--- src/rtl/udp_pkg.sv ---
// Shared types and constants for the UDP header parser.
package udp_pkg;

  localparam int UDP_HDR_BYTES = 8;
  localparam int SRC_PORT_OFF  = 0;
  localparam int DST_PORT_OFF  = 2;
  localparam int LENGTH_OFF    = 4;
  localparam int CHECKSUM_OFF  = 6;

  typedef enum logic [1:0] {
    HDR  = 2'd0,
    FWD  = 2'd1,
    DROP = 2'd2
  } parser_state_t;

  typedef struct packed {
    logic [15:0] src_port;
    logic [15:0] dst_port;
    logic [15:0] length;
    logic [15:0] checksum;
  } udp_hdr_t;

endpackage

--- src/rtl/udp_header_parser.sv ---
// Captures the 8-byte UDP header, filters on dst port and passes or drops the payload.
// Optional packet statistics outputs are enabled with `define UDP_PARSER_STATS_EN.
// state | meaning
// HDR   | collecting header bytes 0..7
// FWD   | payload passed through to the forwarder
// DROP  | payload consumed and discarded
module udp_header_parser
  import udp_pkg::*;
#(
  parameter logic [15:0] FILTER_PORT = 16'd5000,
  parameter logic [15:0] MIN_LEN     = 16'd8
) (
  input  logic        clk,
  input  logic        rst,
  input  logic [7:0]  data_in,
  input  logic        data_valid_in,
  output logic        ready_out,
  input  logic        ready_in,
  output logic [7:0]  data_out,
  output logic        data_valid_out,
  output logic        header_done,
  output logic        hdr_error,
  output logic        fwd_enable,
  output logic        drop_enable,
  output logic [15:0] src_port,
  output logic [15:0] dst_port,
  output logic [15:0] udp_length,
  output logic [15:0] udp_checksum
`ifdef UDP_PARSER_STATS_EN
  ,
  output logic [31:0] pkt_fwd_cnt,
  output logic [31:0] pkt_drop_cnt,
  output logic [31:0] pkt_err_cnt
`endif
);

  parser_state_t state;
  logic [2:0]    hdr_cnt;
  logic [55:0]   hdr_shift;
  logic [15:0]   pay_cnt;
  udp_hdr_t      hdr_next;
  logic          accept;
  logic          hdr_last;
  logic          len_bad;
  logic          port_match;
  logic          pay_last;

  always_comb begin
    ready_out      = 1'b1;
    data_out       = '0;
    data_valid_out = 1'b0;
    if (state == FWD) begin
      ready_out      = ready_in;
      data_out       = data_in;
      data_valid_out = data_valid_in;
    end
  end

  // Only 7 bytes need storing; the 8th is taken straight from data_in.
  assign hdr_next   = udp_hdr_t'({hdr_shift, data_in});
  assign accept     = data_valid_in && ready_out;
  assign hdr_last   = (state == HDR) && accept && (hdr_cnt == 3'(UDP_HDR_BYTES - 1));
  assign len_bad    = hdr_next.length < MIN_LEN;
  assign port_match = (FILTER_PORT == 16'd0) || (hdr_next.dst_port == FILTER_PORT);
  assign pay_last   = pay_cnt == (udp_length - 16'd9);

  always_ff @(posedge clk) begin
    if (rst) begin
      state        <= HDR;
      hdr_cnt      <= '0;
      hdr_shift    <= '0;
      pay_cnt      <= '0;
      header_done  <= 1'b0;
      hdr_error    <= 1'b0;
      fwd_enable   <= 1'b0;
      drop_enable  <= 1'b0;
      src_port     <= '0;
      dst_port     <= '0;
      udp_length   <= '0;
      udp_checksum <= '0;
    end else begin
      header_done <= 1'b0;
      hdr_error   <= 1'b0;
      case (state)
        HDR: begin
          if (accept) begin
            hdr_shift <= {hdr_shift[47:0], data_in};
            hdr_cnt   <= hdr_cnt + 3'd1;
          end
          if (hdr_last) begin
            if (len_bad) begin
              hdr_error <= 1'b1;
            end else begin
              header_done  <= 1'b1;
              src_port     <= hdr_next.src_port;
              dst_port     <= hdr_next.dst_port;
              udp_length   <= hdr_next.length;
              udp_checksum <= hdr_next.checksum;
              if (hdr_next.length != 16'(UDP_HDR_BYTES)) begin
                if (port_match) begin
                  state      <= FWD;
                  fwd_enable <= 1'b1;
                end else begin
                  state       <= DROP;
                  drop_enable <= 1'b1;
                end
              end
            end
          end
        end
        FWD, DROP: begin
          if (accept) begin
            if (pay_last) begin
              state       <= HDR;
              pay_cnt     <= '0;
              fwd_enable  <= 1'b0;
              drop_enable <= 1'b0;
            end else begin
              pay_cnt <= pay_cnt + 16'd1;
            end
          end
        end
        default: state <= HDR;
      endcase
    end
  end

`ifdef UDP_PARSER_STATS_EN
  always_ff @(posedge clk) begin
    if (rst) begin
      pkt_fwd_cnt  <= '0;
      pkt_drop_cnt <= '0;
      pkt_err_cnt  <= '0;
    end else if (hdr_last) begin
      if (len_bad) begin
        if (pkt_err_cnt != '1) pkt_err_cnt <= pkt_err_cnt + 32'd1;
      end else if (port_match) begin
        if (pkt_fwd_cnt != '1) pkt_fwd_cnt <= pkt_fwd_cnt + 32'd1;
      end else begin
        if (pkt_drop_cnt != '1) pkt_drop_cnt <= pkt_drop_cnt + 32'd1;
      end
    end
  end
`endif

endmodule

--- config.mk ---
export PLATFORM = ihp-sg13g2
export DESIGN_NAME = udp_header_parser
export DESIGN_NICKNAME = d
export VERILOG_FILES = /design/src/rtl/udp_pkg.sv /design/src/rtl/udp_header_parser.sv
export SDC_FILE = /design/constraint.sdc
export NUM_CORES = 1
export LEC_CHECK = 0
export ABC_CLOCK_PERIOD_IN_PS = 1900
export BUFFER_PORTS_ARGS = -buffer_cell sg13g2_buf_2
export CAP_MARGIN = 0
export CORE_AREA = 18 18 194 267
export DETAILED_ROUTE_END_ITERATION = 12
export DIE_AREA = 0 0 212 285
export PLACE_DENSITY = 0.52
export SKIP_CTS_REPAIR_TIMING = 1
export SYNTH_ARGS = -nofsm -noshare
export SYNTH_HDL_FRONTEND = slang
export SYNTH_SLANG_ARGS = --single-unit
--- constraint.sdc ---
create_clock -name clk -period 1.9 [get_ports clk]
set_input_delay 0.19 -clock clk [delete_from_list [all_inputs] [get_ports clk]]
set_output_delay 0.19 -clock clk [all_outputs]
set_load 0.02 [all_outputs]
After elaboration in Yosys (flattened, before gate mapping) --
Cells that the tools add are included.
Storage, ports and cells: register bits after elaboration 145, logic and storage cells 70, output and inout bits 78, input bits 12
Operators by class: multiplexer cells 25, bitwise logic cells 3, reductions and logical operators 13, eq/ne operators 13, $lt $le $gt $ge 1, add/sub/neg operators 3
Operator list (number):
- adder 16 x 1 -> 16 bit (second input constant) | 1
- equality test 16 x 13 -> 1 bit (second input constant) | 1
- equality test 16 bit | 1
- less-than comparator 16 x 4 -> 1 bit (second input constant) | 1
- two-way mux 16 bit | 1
- != test 16 x 4 -> 1 bit (second input constant) | 1
- subtractor 16 x 4 -> 16 bit (second input constant) | 1
- two-way mux 1 bit | 14
- AND reduction 7 bit | 2
- two-way mux 2 bit | 6
- != test 2 bit (second input constant) | 6
- two-way mux 8 bit | 1
- AND reduction 5 bit | 1
- case mux 1 bit (2 select lines) | 2
- case mux 2 bit (2 select lines) | 1
- AND reduction 2 bit | 2
- adder 3 x 1 -> 3 bit (second input constant) | 1
- equality test 3 bit (second input constant) | 1
- logical AND 1 bit | 3
- NOT 1 bit | 3
- AND reduction 3 bit | 1
- OR reduction 3 bit | 1
- equality test 2 x 1 -> 1 bit (second input constant) | 1
- equality test 2 bit (second input constant) | 1
- other kinds (4) | 4

Longest topological paths before layout --
Gate-level depths: netlist of run 1.
depth in word-level cells 7, gate-level depth with buffers 13

Worst setup path after synthesis of run 1 --
Ideal clock, no wire load.
kind register -> register, from reg udp_length[1], to reg pay_cnt[11], arrival time 1560 ps, setup slack 220 ps, cell stages (with the launch flop) 13, setup time 120 ps, period minus slack after synthesis 1680 ps, path through dfrbpq_1 or3_1 buf_2 a21oi_2 xnor2_1 o21ai_1 nand4_1 or4_1 buf_2 o21ai_1 buf_2 buf_4 nor2_1
On the way: longest elaborated chain between the ends 3
RTL lines:
- start, declared | RTL line udp_header_parser.sv:27 | output logic [15:0] udp_length,
- start signal, assigned | RTL line udp_header_parser.sv:97 | udp_length <= hdr_next.length;
- subtractor 16 x 4 -> 16 bit | RTL line udp_header_parser.sv:65 | assign pay_last = pay_cnt == (udp_length - 16'd9);
- equality test 16 bit | RTL line udp_header_parser.sv:65
- two-way mux 16 bit | RTL line udp_header_parser.sv:113 | if (pay_last) begin
- end signal, assigned | RTL line udp_header_parser.sv:119 | pay_cnt <= pay_cnt + 16'd1;
- end, declared | RTL line udp_header_parser.sv:40 | logic [15:0] pay_cnt;
Every way passes these cells. A chain may end at the register's enable or synchronous reset.

Worst setup path in the final report of run 1 --
from reg state[1], to reg pay_cnt[15]
On the way: longest elaborated chain between the ends 4, elaborated cells between the ends (all ways) 6, those cells by class 2 x eq/ne; 1 x mux; 3 x reduce/logical
RTL lines:
- start, declared | RTL line udp_header_parser.sv:37 | parser_state_t state;
- start signal, assigned | RTL line udp_header_parser.sv:69 | state <= HDR;
- start signal, assigned | RTL line udp_header_parser.sv:101 | state <= FWD;
- start signal, assigned | RTL line udp_header_parser.sv:104 | state <= DROP;
- equality test 2 x 1 -> 1 bit | RTL line udp_header_parser.sv:52, udp_header_parser.sv:84
- two-way mux 1 bit | RTL line udp_header_parser.sv:52 | if (state == FWD) begin
- logical AND 1 bit | RTL line udp_header_parser.sv:61 | assign accept = data_valid_in && ready_out;
- AND reduction 2 bit (no source line) (*)
Mark *: on every way between the ends. The rest lies on a longest branch, timed or not.

==> results of run 1 <==
worst max path at each step:
stage,to,startpoint,cells past startpoint
after global placement,pay_cnt[15],ready_in,9
after floorplan,pay_cnt[11],udp_length[1],12
after CTS,pay_cnt[13],udp_length[0],9
after detailed placement,pay_cnt[15],ready_in,9
after global routing,pay_cnt[15],state[1],8
final,pay_cnt[15],state[1],8
flip-flops by register name, summed over array words and instances, names as in the netlist:
name,count
state,2
hdr_cnt,3
fwd_enable,1
udp_checksum,16
drop_enable,1
hdr_error,1
dst_port,16
pay_cnt,16
hdr_shift,56
header_done,1
src_port,16
udp_length,16
per-layer routing:
layer / vias to the layer above / GRT usage / routed length (um)
Metal1: 3104 / - / -
Metal2: 2528 / 0.1517 / 14510
Metal3: 27 / 0.08956 / 10950
Metal4: 0 / 0 / 376
Metal5: - / 0 / 0
cells by family after synthesis:
family          Yosys count  share of synthesized area
compound gates          148                     0.1101
xor+xnor                 28                    0.03276
buf+inv                  69                    0.04154
flops                   145                     0.5726
mux                       4                   0.005851
other cells               1                  0.0005851
simple gates            369                     0.2365
power breakdown:
| group | switching, uW | internal [uW] |
|---|---|---|
| registers | 12.9 | 4160 |
| logic | 109 | 39.0 |
| clock network | 1110 | 2520 |
| total | 1240 | 6720 |
placed cells by master (no fill, tap or decap), types with 10 or more instances in the layout:
master,netlist,routed
nand2_1,254,254
dfrbpq_1,145,145
tiehi,1,145
a21oi_1,131,131
buf_2,8,92
buf_1,46,68
buf_8,1,34
nor2_1,29,29
inv_1,13,28
buf_16,0,16
and2_1,15,15
xnor2_1,15,15
xor2_1,13,13
nor3_1,11,11
nor4_1,10,10
o21ai_1,10,10
worst register-to-register path, delay by kind of cell, from the launching register on:
family / cells / stage delay (ns)
AO/OA/AOI/OAI: 1 / 0.20
XOR/XNOR: 1 / 0.13
flip-flops: 1 / 0.21
AND/OR/NAND/NOR: 6 / 1.07
area by class of cell:
class	instances	area [um2]
Inverter	13	70.76
Sequential cell	145	7103
Fill cell	2832	27170
Clock buffer	49	1504
Clock inverter	15	81.65
Tie cell	145	1052
Multi-Input combinational cell	549	4779
Timing Repair Buffer	164	1401
stage by stage:
step                std cells  instance area (um2)  hold WS [ns]  utilization
floorplan                 908                13450        0.2733            -
global placement         1013                14360        0.2792       0.3326
detailed placement       1013                14360        0.2847       0.3326
CTS                      1077                15940      -0.01793       0.3693
global route             1080                15990      0.002233       0.3705
finish                   1080                15990       0.01233       0.3705
==> results.py, run 1 <==
metrics = {
    "outcome": {
        "status": "complete, but fails checks",
        "violations": "fanout limit",
    },
    "critical_path": {
        "cp.required_ns": 2.15,
        "r2r_end": "pay_cnt[15]",
        "cp_top_family": "simple AND/OR/NAND/NOR gates",
        "cp-start-kind": "flop",
        "cp.buffers_inverters": 0,
        "arrival_ns": 1.97,
        "cpPeakStageDelay_ns": 0.26,
        "reg2regPathDepth": 8,
        "cp_cell_sequence": "nand3b_1 > a21o_1 > nor4_2 > nand4_1 > nor4_2 > nand4_1 > xor2_1 > nor2_2",
        "cp_slowest_cell": "nor4_2",
        "reg2reg_slack_ns": 0.18,
        "cp-end-kind": "flop",
        "reg2reg_from": "state[1]",
        "worstSetupPathType": "reg2reg",
        "worstPathMaxFanout": 6,
    },
    "min_path": {
        "min_delay_path_depth": 3,
        "min_path_type": "in2reg",
        "min_to": "udp_checksum[6]",
        "min_from": "data_in[6]",
    },
    "drt": {
        "first_pass_iters": 4,
        "wl_per_cell_um": 23.92,
        "remaining_drc_errors": 0,
        "viasPerCell": 5.240,
        "ant_nets": 0,
        "drt_wl_total_mm": 25.83,
        "vias": 5659,
        "dr.first_iter.drc_count": 246,
    },
    "sta": {
        "fin_ws_ns": 0.1762,
        "max_clock_freq_ghz": 0.5801,
        "slew_viol_final": 0,
        "rsz0062_at_grt": "no",
        "setup_violations": 0,
        "tns_ns": 0,
        "maxSlewHeadroom": 0.8633,
        "fanout_violations": 1,
        "clock_skew_ns": 0.01202,
        "finalWorstPathRequiredPeriod_ns": 1.724,
        "timing.final.crit_share": 0.9073,
        "worst_pin_slew_ns": 0.3428,
        "finalHoldViolations": 0,
    },
    "floorplan": {
        "n_tap_cell": 0,
        "rows": 65,
        "die_y_um": 285,
        "die_area_um2": 60420,
        "ios": 90,
        "die_x_um": 212,
        "start_util": 0.2874,
        "coreArea_um2": 43160,
    },
    "clocking": {
        "clkSlewWorstSetupHoldPaths_ns": 0.03,
        "cts_root_buf": "buf_8",
        "htree_levels": 5,
        "clock_sinks": 145,
        "numCtsBuffers": 49,
        "clockBufferDepth": 3,
        "cts_tree": "built",
        "clk_latency_ns": 0.38,
    },
    "synth": {
        "syn_inst": 764,
        "netlist_area_um2": 12410,
        "synth-main-ff-cell": "dfrbpq_1",
        "syn_area_per_cell_um2": 16.24,
        "ys_top_cells_by_count": "254 x nand2_1, 145 x dfrbpq_1, 131 x a21oi_1",
        "synth_top_area_share": 0.5726,
        "yosys_warnings": 1,
        "post-synth-top-count-cell": "nand2_1",
        "yosys.area.top_type": "dfrbpq_1",
        "seq_area_frac_synth": 0.5726,
        "yosysUniqueCellTypes": 32,
        "synth-seq-cells": 145,
        "netlist_top_cells_area": "dfrbpq_1 57%, nand2_1 15%, a21oi_1 9.6%",
    },
    "power_and_ir_drop": {
        "power.density_nw_per_um2": 497.6,
        "p_leak_uw": 1.759,
        "ir_drop_uv": 12690,
        "finalPower_uw": 7958,
    },
    "global_route": {
        "grt_overflow": 0,
        "grt_first_pass_wirelength_mm": 40.20,
        "grt_start_max_net_pins": 17,
        "grtUsageTotal": 0.05863,
        "antenna_found_initial": 0,
        "grt_pass1_vias": 6002,
    },
    "flow_run": {
        "max_cap_violations": 0,
    },
    "placement": {
        "dp_worst_setup_slack_ns": 0.1429,
        "port_buffers": 89,
        "dp_hpwl_mm": 20.01,
        "gp_congestion": 0.5071,
    },
    "final_layout": {
        "drive_above_1_share": 0.1352,
        "nNetsFinal": 1079,
        "syn_to_final_growth_pct": 28.92,
        "n_antenna_cell": 0,
    },
}
(Power assumes the default switching activity.)
==> run 2: changes to the inputs <==
--- a/config.mk
+++ b/config.mk
@@ -11,6 +11,7 @@
 export CORE_AREA = 18 18 194 267
 export DETAILED_ROUTE_END_ITERATION = 12
 export DIE_AREA = 0 0 212 285
+export MAX_ROUTING_LAYER = Metal4
 export PLACE_DENSITY = 0.52
 export SKIP_CTS_REPAIR_TIMING = 1
 export SYNTH_ARGS = -nofsm -noshare
==> run 2 against run 1 <==
Effect of this change: the flow still finishes with violations (fanout limit); non-clock buffer count is the same; total power is essentially flat; worst hold slack improved by 0.0044 ns; sequential share of layout area did not move; clock power about the same; fmax is 0.36% lower; clock-buffer cell count did not move; sequential power is essentially flat; clock skew rose by 0.00081 ns; critical path depth stayed put; critical endpoint unchanged; largest power group unchanged.
==> results.py, run 2 (synthesized netlist as in run 1, its figures left out) <==
metrics = {
    "critical_path": {
        "cp-end-kind": "flop",
        "cp_top_family": "simple AND/OR/NAND/NOR gates",
        "reg2reg_slack_ns": 0.17,
        "cp_cell_sequence": "nand3b_1 > a21o_1 > nor4_2 > nand4_1 > nor4_2 > nand4_1 > xor2_1 > nor2_2",
        "reg2reg_from": "state[1]",
        "cp-start-kind": "flop",
        "cp.required_ns": 2.15,
        "r2r_end": "pay_cnt[15]",
        "arrival_ns": 1.98,
        "cp.buffers_inverters": 0,
        "cp_slowest_cell": "nor4_2",
        "reg2regPathDepth": 8,
        "worstSetupPathType": "reg2reg",
        "cpPeakStageDelay_ns": 0.26,
        "worstPathMaxFanout": 6,
    },
    "clocking": {
        "htree_levels": 5,
        "clkSlewWorstSetupHoldPaths_ns": 0.03,
        "cts_root_buf": "buf_8",
        "numCtsBuffers": 49,
        "clk_latency_ns": 0.38,
        "clock_sinks": 145,
        "cts_tree": "built",
        "clockBufferDepth": 3,
    },
    "floorplan": {
        "start_util": 0.2874,
        "ios": 90,
        "n_tap_cell": 0,
        "die_area_um2": 60420,
        "rows": 65,
        "die_y_um": 285,
        "die_x_um": 212,
        "coreArea_um2": 43160,
    },
    "global_route": {
        "antenna_found_initial": 0,
        "grt_first_pass_wirelength_mm": 40.31,
        "grt_pass1_vias": 6038,
        "grtUsageTotal": 0.08123,
        "grt_overflow": 0,
        "grt_start_max_net_pins": 17,
    },
    "placement": {
        "gp_congestion": 0.6301,
        "dp_worst_setup_slack_ns": 0.1429,
        "port_buffers": 89,
        "dp_hpwl_mm": 20.01,
    },
    "drt": {
        "vias": 5659,
        "remaining_drc_errors": 0,
        "drt_wl_total_mm": 25.78,
        "dr.first_iter.drc_count": 258,
        "first_pass_iters": 4,
        "ant_nets": 0,
        "wl_per_cell_um": 23.87,
        "viasPerCell": 5.240,
    },
    "power_and_ir_drop": {
        "ir_drop_uv": 12790,
        "p_leak_uw": 1.759,
        "power.density_nw_per_um2": 497.3,
    },
    "sta": {
        "slew_viol_final": 0,
        "tns_ns": 0,
        "clock_skew_ns": 0.01283,
        "maxSlewHeadroom": 0.8589,
        "setup_violations": 0,
        "timing.final.crit_share": 0.9105,
        "max_clock_freq_ghz": 0.5780,
        "finalHoldViolations": 0,
        "finalWorstPathRequiredPeriod_ns": 1.730,
        "rsz0062_at_grt": "no",
        "fin_ws_ns": 0.1700,
        "fanout_violations": 1,
        "worst_pin_slew_ns": 0.3538,
    },
    "final_layout": {
        "mostFrequentLayoutCells": "254 x nand2_1, 145 x dfrbpq_1, 145 x tiehi",
        "fillers": 2832,
        "final_common_cell": "nand2_1",
        "drive_above_1_share": 0.1352,
        "nNetsFinal": 1079,
        "largest_reg_flops": 56,
        "regMostFlops": "hdr_shift",
        "post-route-util": 0.3705,
        "n_antenna_cell": 0,
        "syn_to_final_growth_pct": 28.92,
    },
    "min_path": {
        "min_from": "data_in[6]",
        "min_path_type": "in2reg",
        "min_to": "udp_checksum[6]",
        "min_delay_path_depth": 3,
    },
    "outcome": {
        "violations": "fanout limit",
        "status": "complete, but fails checks",
    },
    "flow_run": {
        "max_cap_violations": 0,
    },
}
run 2: cell counts in the layout (fill, tap and decap cells not counted):
Identical to the previous run, type by type.
run 2: metal layers:
layer	GRT usage	routed length, um	up-vias
Metal1	-	-	3104
Metal5	-	0	-
Metal2	0.1520	14510	2505
Metal4	0	355	0
Metal3	0.08939	10920	50
run 2: worst max path at each step:
stage               slack, ns     startpoint           to  depth (start not counted)
detailed placement       0.14       ready_in  pay_cnt[15]                          9
global placement         0.14       ready_in  pay_cnt[15]                          9
floorplan                0.22  udp_length[1]  pay_cnt[11]                         12
finish                   0.17       state[1]  pay_cnt[15]                          8
global route             0.01       state[1]  pay_cnt[15]                          8
CTS                      0.16  udp_length[0]  pay_cnt[13]                          9
run 2: final cells by class:
type,count,area (um2),area share
clock buffers,49,1504,0.09406
tie cells,145,1052,0.06580
inverters,13,70.76,0.004425
multi-input cells,549,4779,0.2988
clock inverters,15,81.65,0.005106
flip-flops and latches,145,7103,0.4442
repair buffers,164,1401,0.08759
run 2: worst reg2reg max path, delay by kind of cell (launching register included):
kind	cells	stage delay [ns]
XOR/XNOR	1	0.13
AO/OA/AOI/OAI	1	0.20
AND/OR/NAND/NOR	6	1.07
flip-flops	1	0.21
run 2: per-stage QoR:
step / instance area, um2 / hold slack, ns / power, uW / instances
floorplan: 13450 / 0.2733 / 4299 / 908
global placement: 14360 / 0.2792 / 4352 / 1013
detailed placement: 14360 / 0.2847 / 4352 / 1013
CTS: 15940 / -0.01793 / 8012 / 1077
global route: 15990 / 0.004877 / 8198 / 1080
finish: 15990 / 0.01674 / 7954 / 1080
run 2: report_power, final:
group          switching, uW  internal [uW]  total [uW]
Combinational            109           39.0         148
Sequential              12.9           4160        4180
Clock                   1110           2520        3630
Total                   1230           6720        7950
==> run 3: changes to the inputs <==
--- a/config.mk
+++ b/config.mk
@@ -5,12 +5,13 @@
 export SDC_FILE = /design/constraint.sdc
 export NUM_CORES = 1
 export LEC_CHECK = 0
+export ABC_AREA = 1
 export ABC_CLOCK_PERIOD_IN_PS = 1900
 export BUFFER_PORTS_ARGS = -buffer_cell sg13g2_buf_2
 export CAP_MARGIN = 0
-export CORE_AREA = 18 18 194 267
+export CORE_AREA = 18 18 224 227
 export DETAILED_ROUTE_END_ITERATION = 12
-export DIE_AREA = 0 0 212 285
+export DIE_AREA = 0 0 242 245
 export MAX_ROUTING_LAYER = Metal4
 export PLACE_DENSITY = 0.52
 export SKIP_CTS_REPAIR_TIMING = 1
==> run 3 against run 2 <==
Effect of this change: the flow still finishes with violations (fanout limit); sequential cell count unchanged; final area rose by 1.4%; clock power barely moved; critical path depth up 9; utilization is 0.93 points higher; worst hold slack improved by 0.031 ns; clock-buffer cell count is the same; first-iteration DRC count down 21%; largest power group unchanged.
==> results.py, run 3 <==
metrics = {
    "synth": {
        "seq_area_frac_synth": 0.5853,
        "yosysUniqueCellTypes": 28,
        "netlist_area_um2": 12140,
        "yosys.area.top_type": "dfrbpq_1",
        "ys_top_cells_by_count": "145 x dfrbpq_1, 132 x a21oi_1, 120 x o21ai_1",
        "synth-main-ff-cell": "dfrbpq_1",
        "netlist_top_cells_area": "dfrbpq_1 59%, a21oi_1 9.9%, o21ai_1 9.0%",
        "yosys_warnings": 1,
        "post-synth-top-count-cell": "dfrbpq_1",
        "syn_area_per_cell_um2": 16.29,
        "synth-seq-cells": 145,
        "synth_top_area_share": 0.5853,
        "syn_inst": 745,
    },
    "drt": {
        "dr_wl_metal3_mm": 11.19,
        "metal2_length_mm": 13.76,
        "dr_wl_metal4_um": 109,
        "drt_wl_total_mm": 25.06,
        "remaining_drc_errors": 0,
        "first_pass_iters": 4,
        "ant_nets": 0,
        "viasPerCell": 5.093,
        "wl_per_cell_um": 22.80,
        "dr.first_iter.drc_count": 203,
        "vias": 5597,
    },
    "power_and_ir_drop": {
        "power_switching_uw": 1309,
        "p_clk_frac": 0.448,
        "power.density_nw_per_um2": 500.4,
        "finalPower_uw": 8117,
        "p_leak_uw": 1.733,
        "power.share.sequential": 0.525,
        "internal-power_uw": 6806,
        "swShare": 0.1613,
        "comb_power_share": 0.028,
        "ir_drop_uv": 20770,
    },
    "clocking": {
        "htree_levels": 5,
        "clkSlewWorstSetupHoldPaths_ns": 0.03,
        "cts_tree": "built",
        "clock_sinks": 145,
        "cts_root_buf": "buf_8",
        "numCtsBuffers": 49,
        "clockBufferDepth": 3,
        "clk_latency_ns": 0.38,
    },
    "critical_path": {
        "arrival_ns": 2.08,
        "worstSetupPathType": "reg2reg",
        "reg2regPathDepth": 17,
        "cp-endpoint": "drop_enable",
        "cp-start-kind": "flop",
        "cp-end-kind": "flop",
        "r2r_end": "drop_enable",
        "cp.required_ns": 2.14,
        "reg2reg_from": "udp_length[1]",
        "reg2reg_slack_ns": 0.06,
        "crit_start": "udp_length[1]",
        "worstPathMaxFanout": 5,
    },
    "sta": {
        "clock_skew_ns": 0.008751,
        "maxSlewHeadroom": 0.8960,
        "max_clock_freq_ghz": 0.5437,
        "fin_ws_ns": 0.06064,
        "timing.final.crit_share": 0.9681,
        "finalWorstPathRequiredPeriod_ns": 1.839,
        "worst_pin_slew_ns": 0.2608,
        "rsz0062_at_grt": "yes",
        "slew_viol_final": 0,
        "hold_ws_ns": 0.04732,
        "finalHoldViolations": 0,
        "setup_violations": 0,
        "fanout_violations": 1,
    },
    "global_route": {
        "grt_pass1_vias": 5789,
        "grt_first_pass_wirelength_mm": 38.79,
        "grt_overflow": 0,
        "grtUsageTotal": 0.07778,
        "antenna_found_initial": 0,
        "grt_start_max_net_pins": 17,
    },
    "outcome": {
        "violations": "fanout limit",
        "status": "complete, but fails checks",
    },
    "placement": {
        "dp_hpwl_mm": 19.42,
        "dp_cells": 1026,
        "dp_worst_setup_slack_ns": -0.01928,
        "gp_congestion": 0.6047,
        "dpl_cell_area_um2": 14330,
        "port_buffers": 89,
    },
    "floorplan": {
        "die_y_um": 245,
        "die_area_um2": 59290,
        "ios": 90,
        "start_util": 0.2842,
        "coreArea_um2": 42710,
        "die_x_um": 242,
        "rows": 55,
        "n_tap_cell": 0,
    },
    "final_layout": {
        "nNetsFinal": 1098,
        "mostFrequentLayoutCells": "145 x tiehi, 142 x dfrbpq_1, 131 x a21oi_1",
        "largest_reg_flops": 56,
        "drive_above_1_share": 0.1811,
        "n_antenna_cell": 0,
        "syn_to_final_growth_pct": 33.67,
        "finalInstanceArea_um2": 16220,
        "regMostFlops": "hdr_shift",
        "instances_no_fill": 1099,
        "fillers": 2763,
        "final_common_cell": "tiehi",
    },
    "min_path": {
        "min_path_type": "in2reg",
        "min_from": "data_in[6]",
    },
    "flow_run": {
        "max_cap_violations": 0,
    },
}
## run 3: area by class of cell
type,instances,area [um2],area share
clock buffer,49,1504,0.09272
clock inverter,15,81.65,0.005033
inverter,99,547.9,0.03378
multi-input combinational,453,4277,0.2636
sequential,145,7109,0.4382
tie,145,1052,0.06487
timing repair buffer,193,1651,0.1018
## run 3: worst min-delay path by stage
stage / endpoint / slack (ns) / depth (start not counted)
floorplan: hdr_error / 0.27 / 2
global placement: udp_checksum[3] / 0.28 / 2
detailed placement: udp_checksum[6] / 0.28 / 2
CTS: pay_cnt[3] / -0.03 / 2
global route: udp_checksum[6] / 0.03 / 3
finish: udp_checksum[6] / 0.05 / 3
## run 3: per-stage QoR
step | utilization | TNS (ns)
detailed placement | 0.3356 | -0.02258
global placement | 0.3356 | -0.007259
floorplan | - | 0
finish | 0.3798 | 0
global route | 0.3798 | -1.489
CTS | 0.3727 | -0.1781
## run 3: cell families (layout without fill, tap and decap cells)
group	after synthesis	after routing	share of synthesized area
compound gates	253	253	0.1893
simple gates	183	183	0.1290
buf+inv	146	356	0.07550
flops	145	145	0.5853
xor+xnor	17	17	0.02033
other cells	1	145	0.0005980
## run 3: per-layer routing
layer,vias up,global-route usage,share of wire
Metal1,3155,-,-
Metal2,2407,0.1336,0.55
Metal3,35,0.09525,0.45
Metal4,0,0,0.0043
Metal5,-,-,0
## run 3: critical path, cell delays in order, from the launching register on
cell and delay, ns:
dfrbpq_2 0.19, nor2_2 0.06, nand2_2 0.06, nand2_2 0.05, nand4_1 0.15, nor3_2 0.12, nand3_1 0.15, buf_1 0.10
nand2_1 0.04, nand3b_1 0.09, nand2_1 0.04, nand3_1 0.10, nor2b_2 0.08, nand3_1 0.14, nand2_2 0.08, nand4_1 0.14
nand2_1 0.07, a21oi_1 0.06
## run 3: power by group through the flow
stage,registers [uW],logic [uW],clock network (uW)
finish,4260,224,3630
global placement,4290,216,0
CTS,4260,219,3680
detailed placement,4290,218,0
floorplan,4280,148,0
global route,4260,260,3840
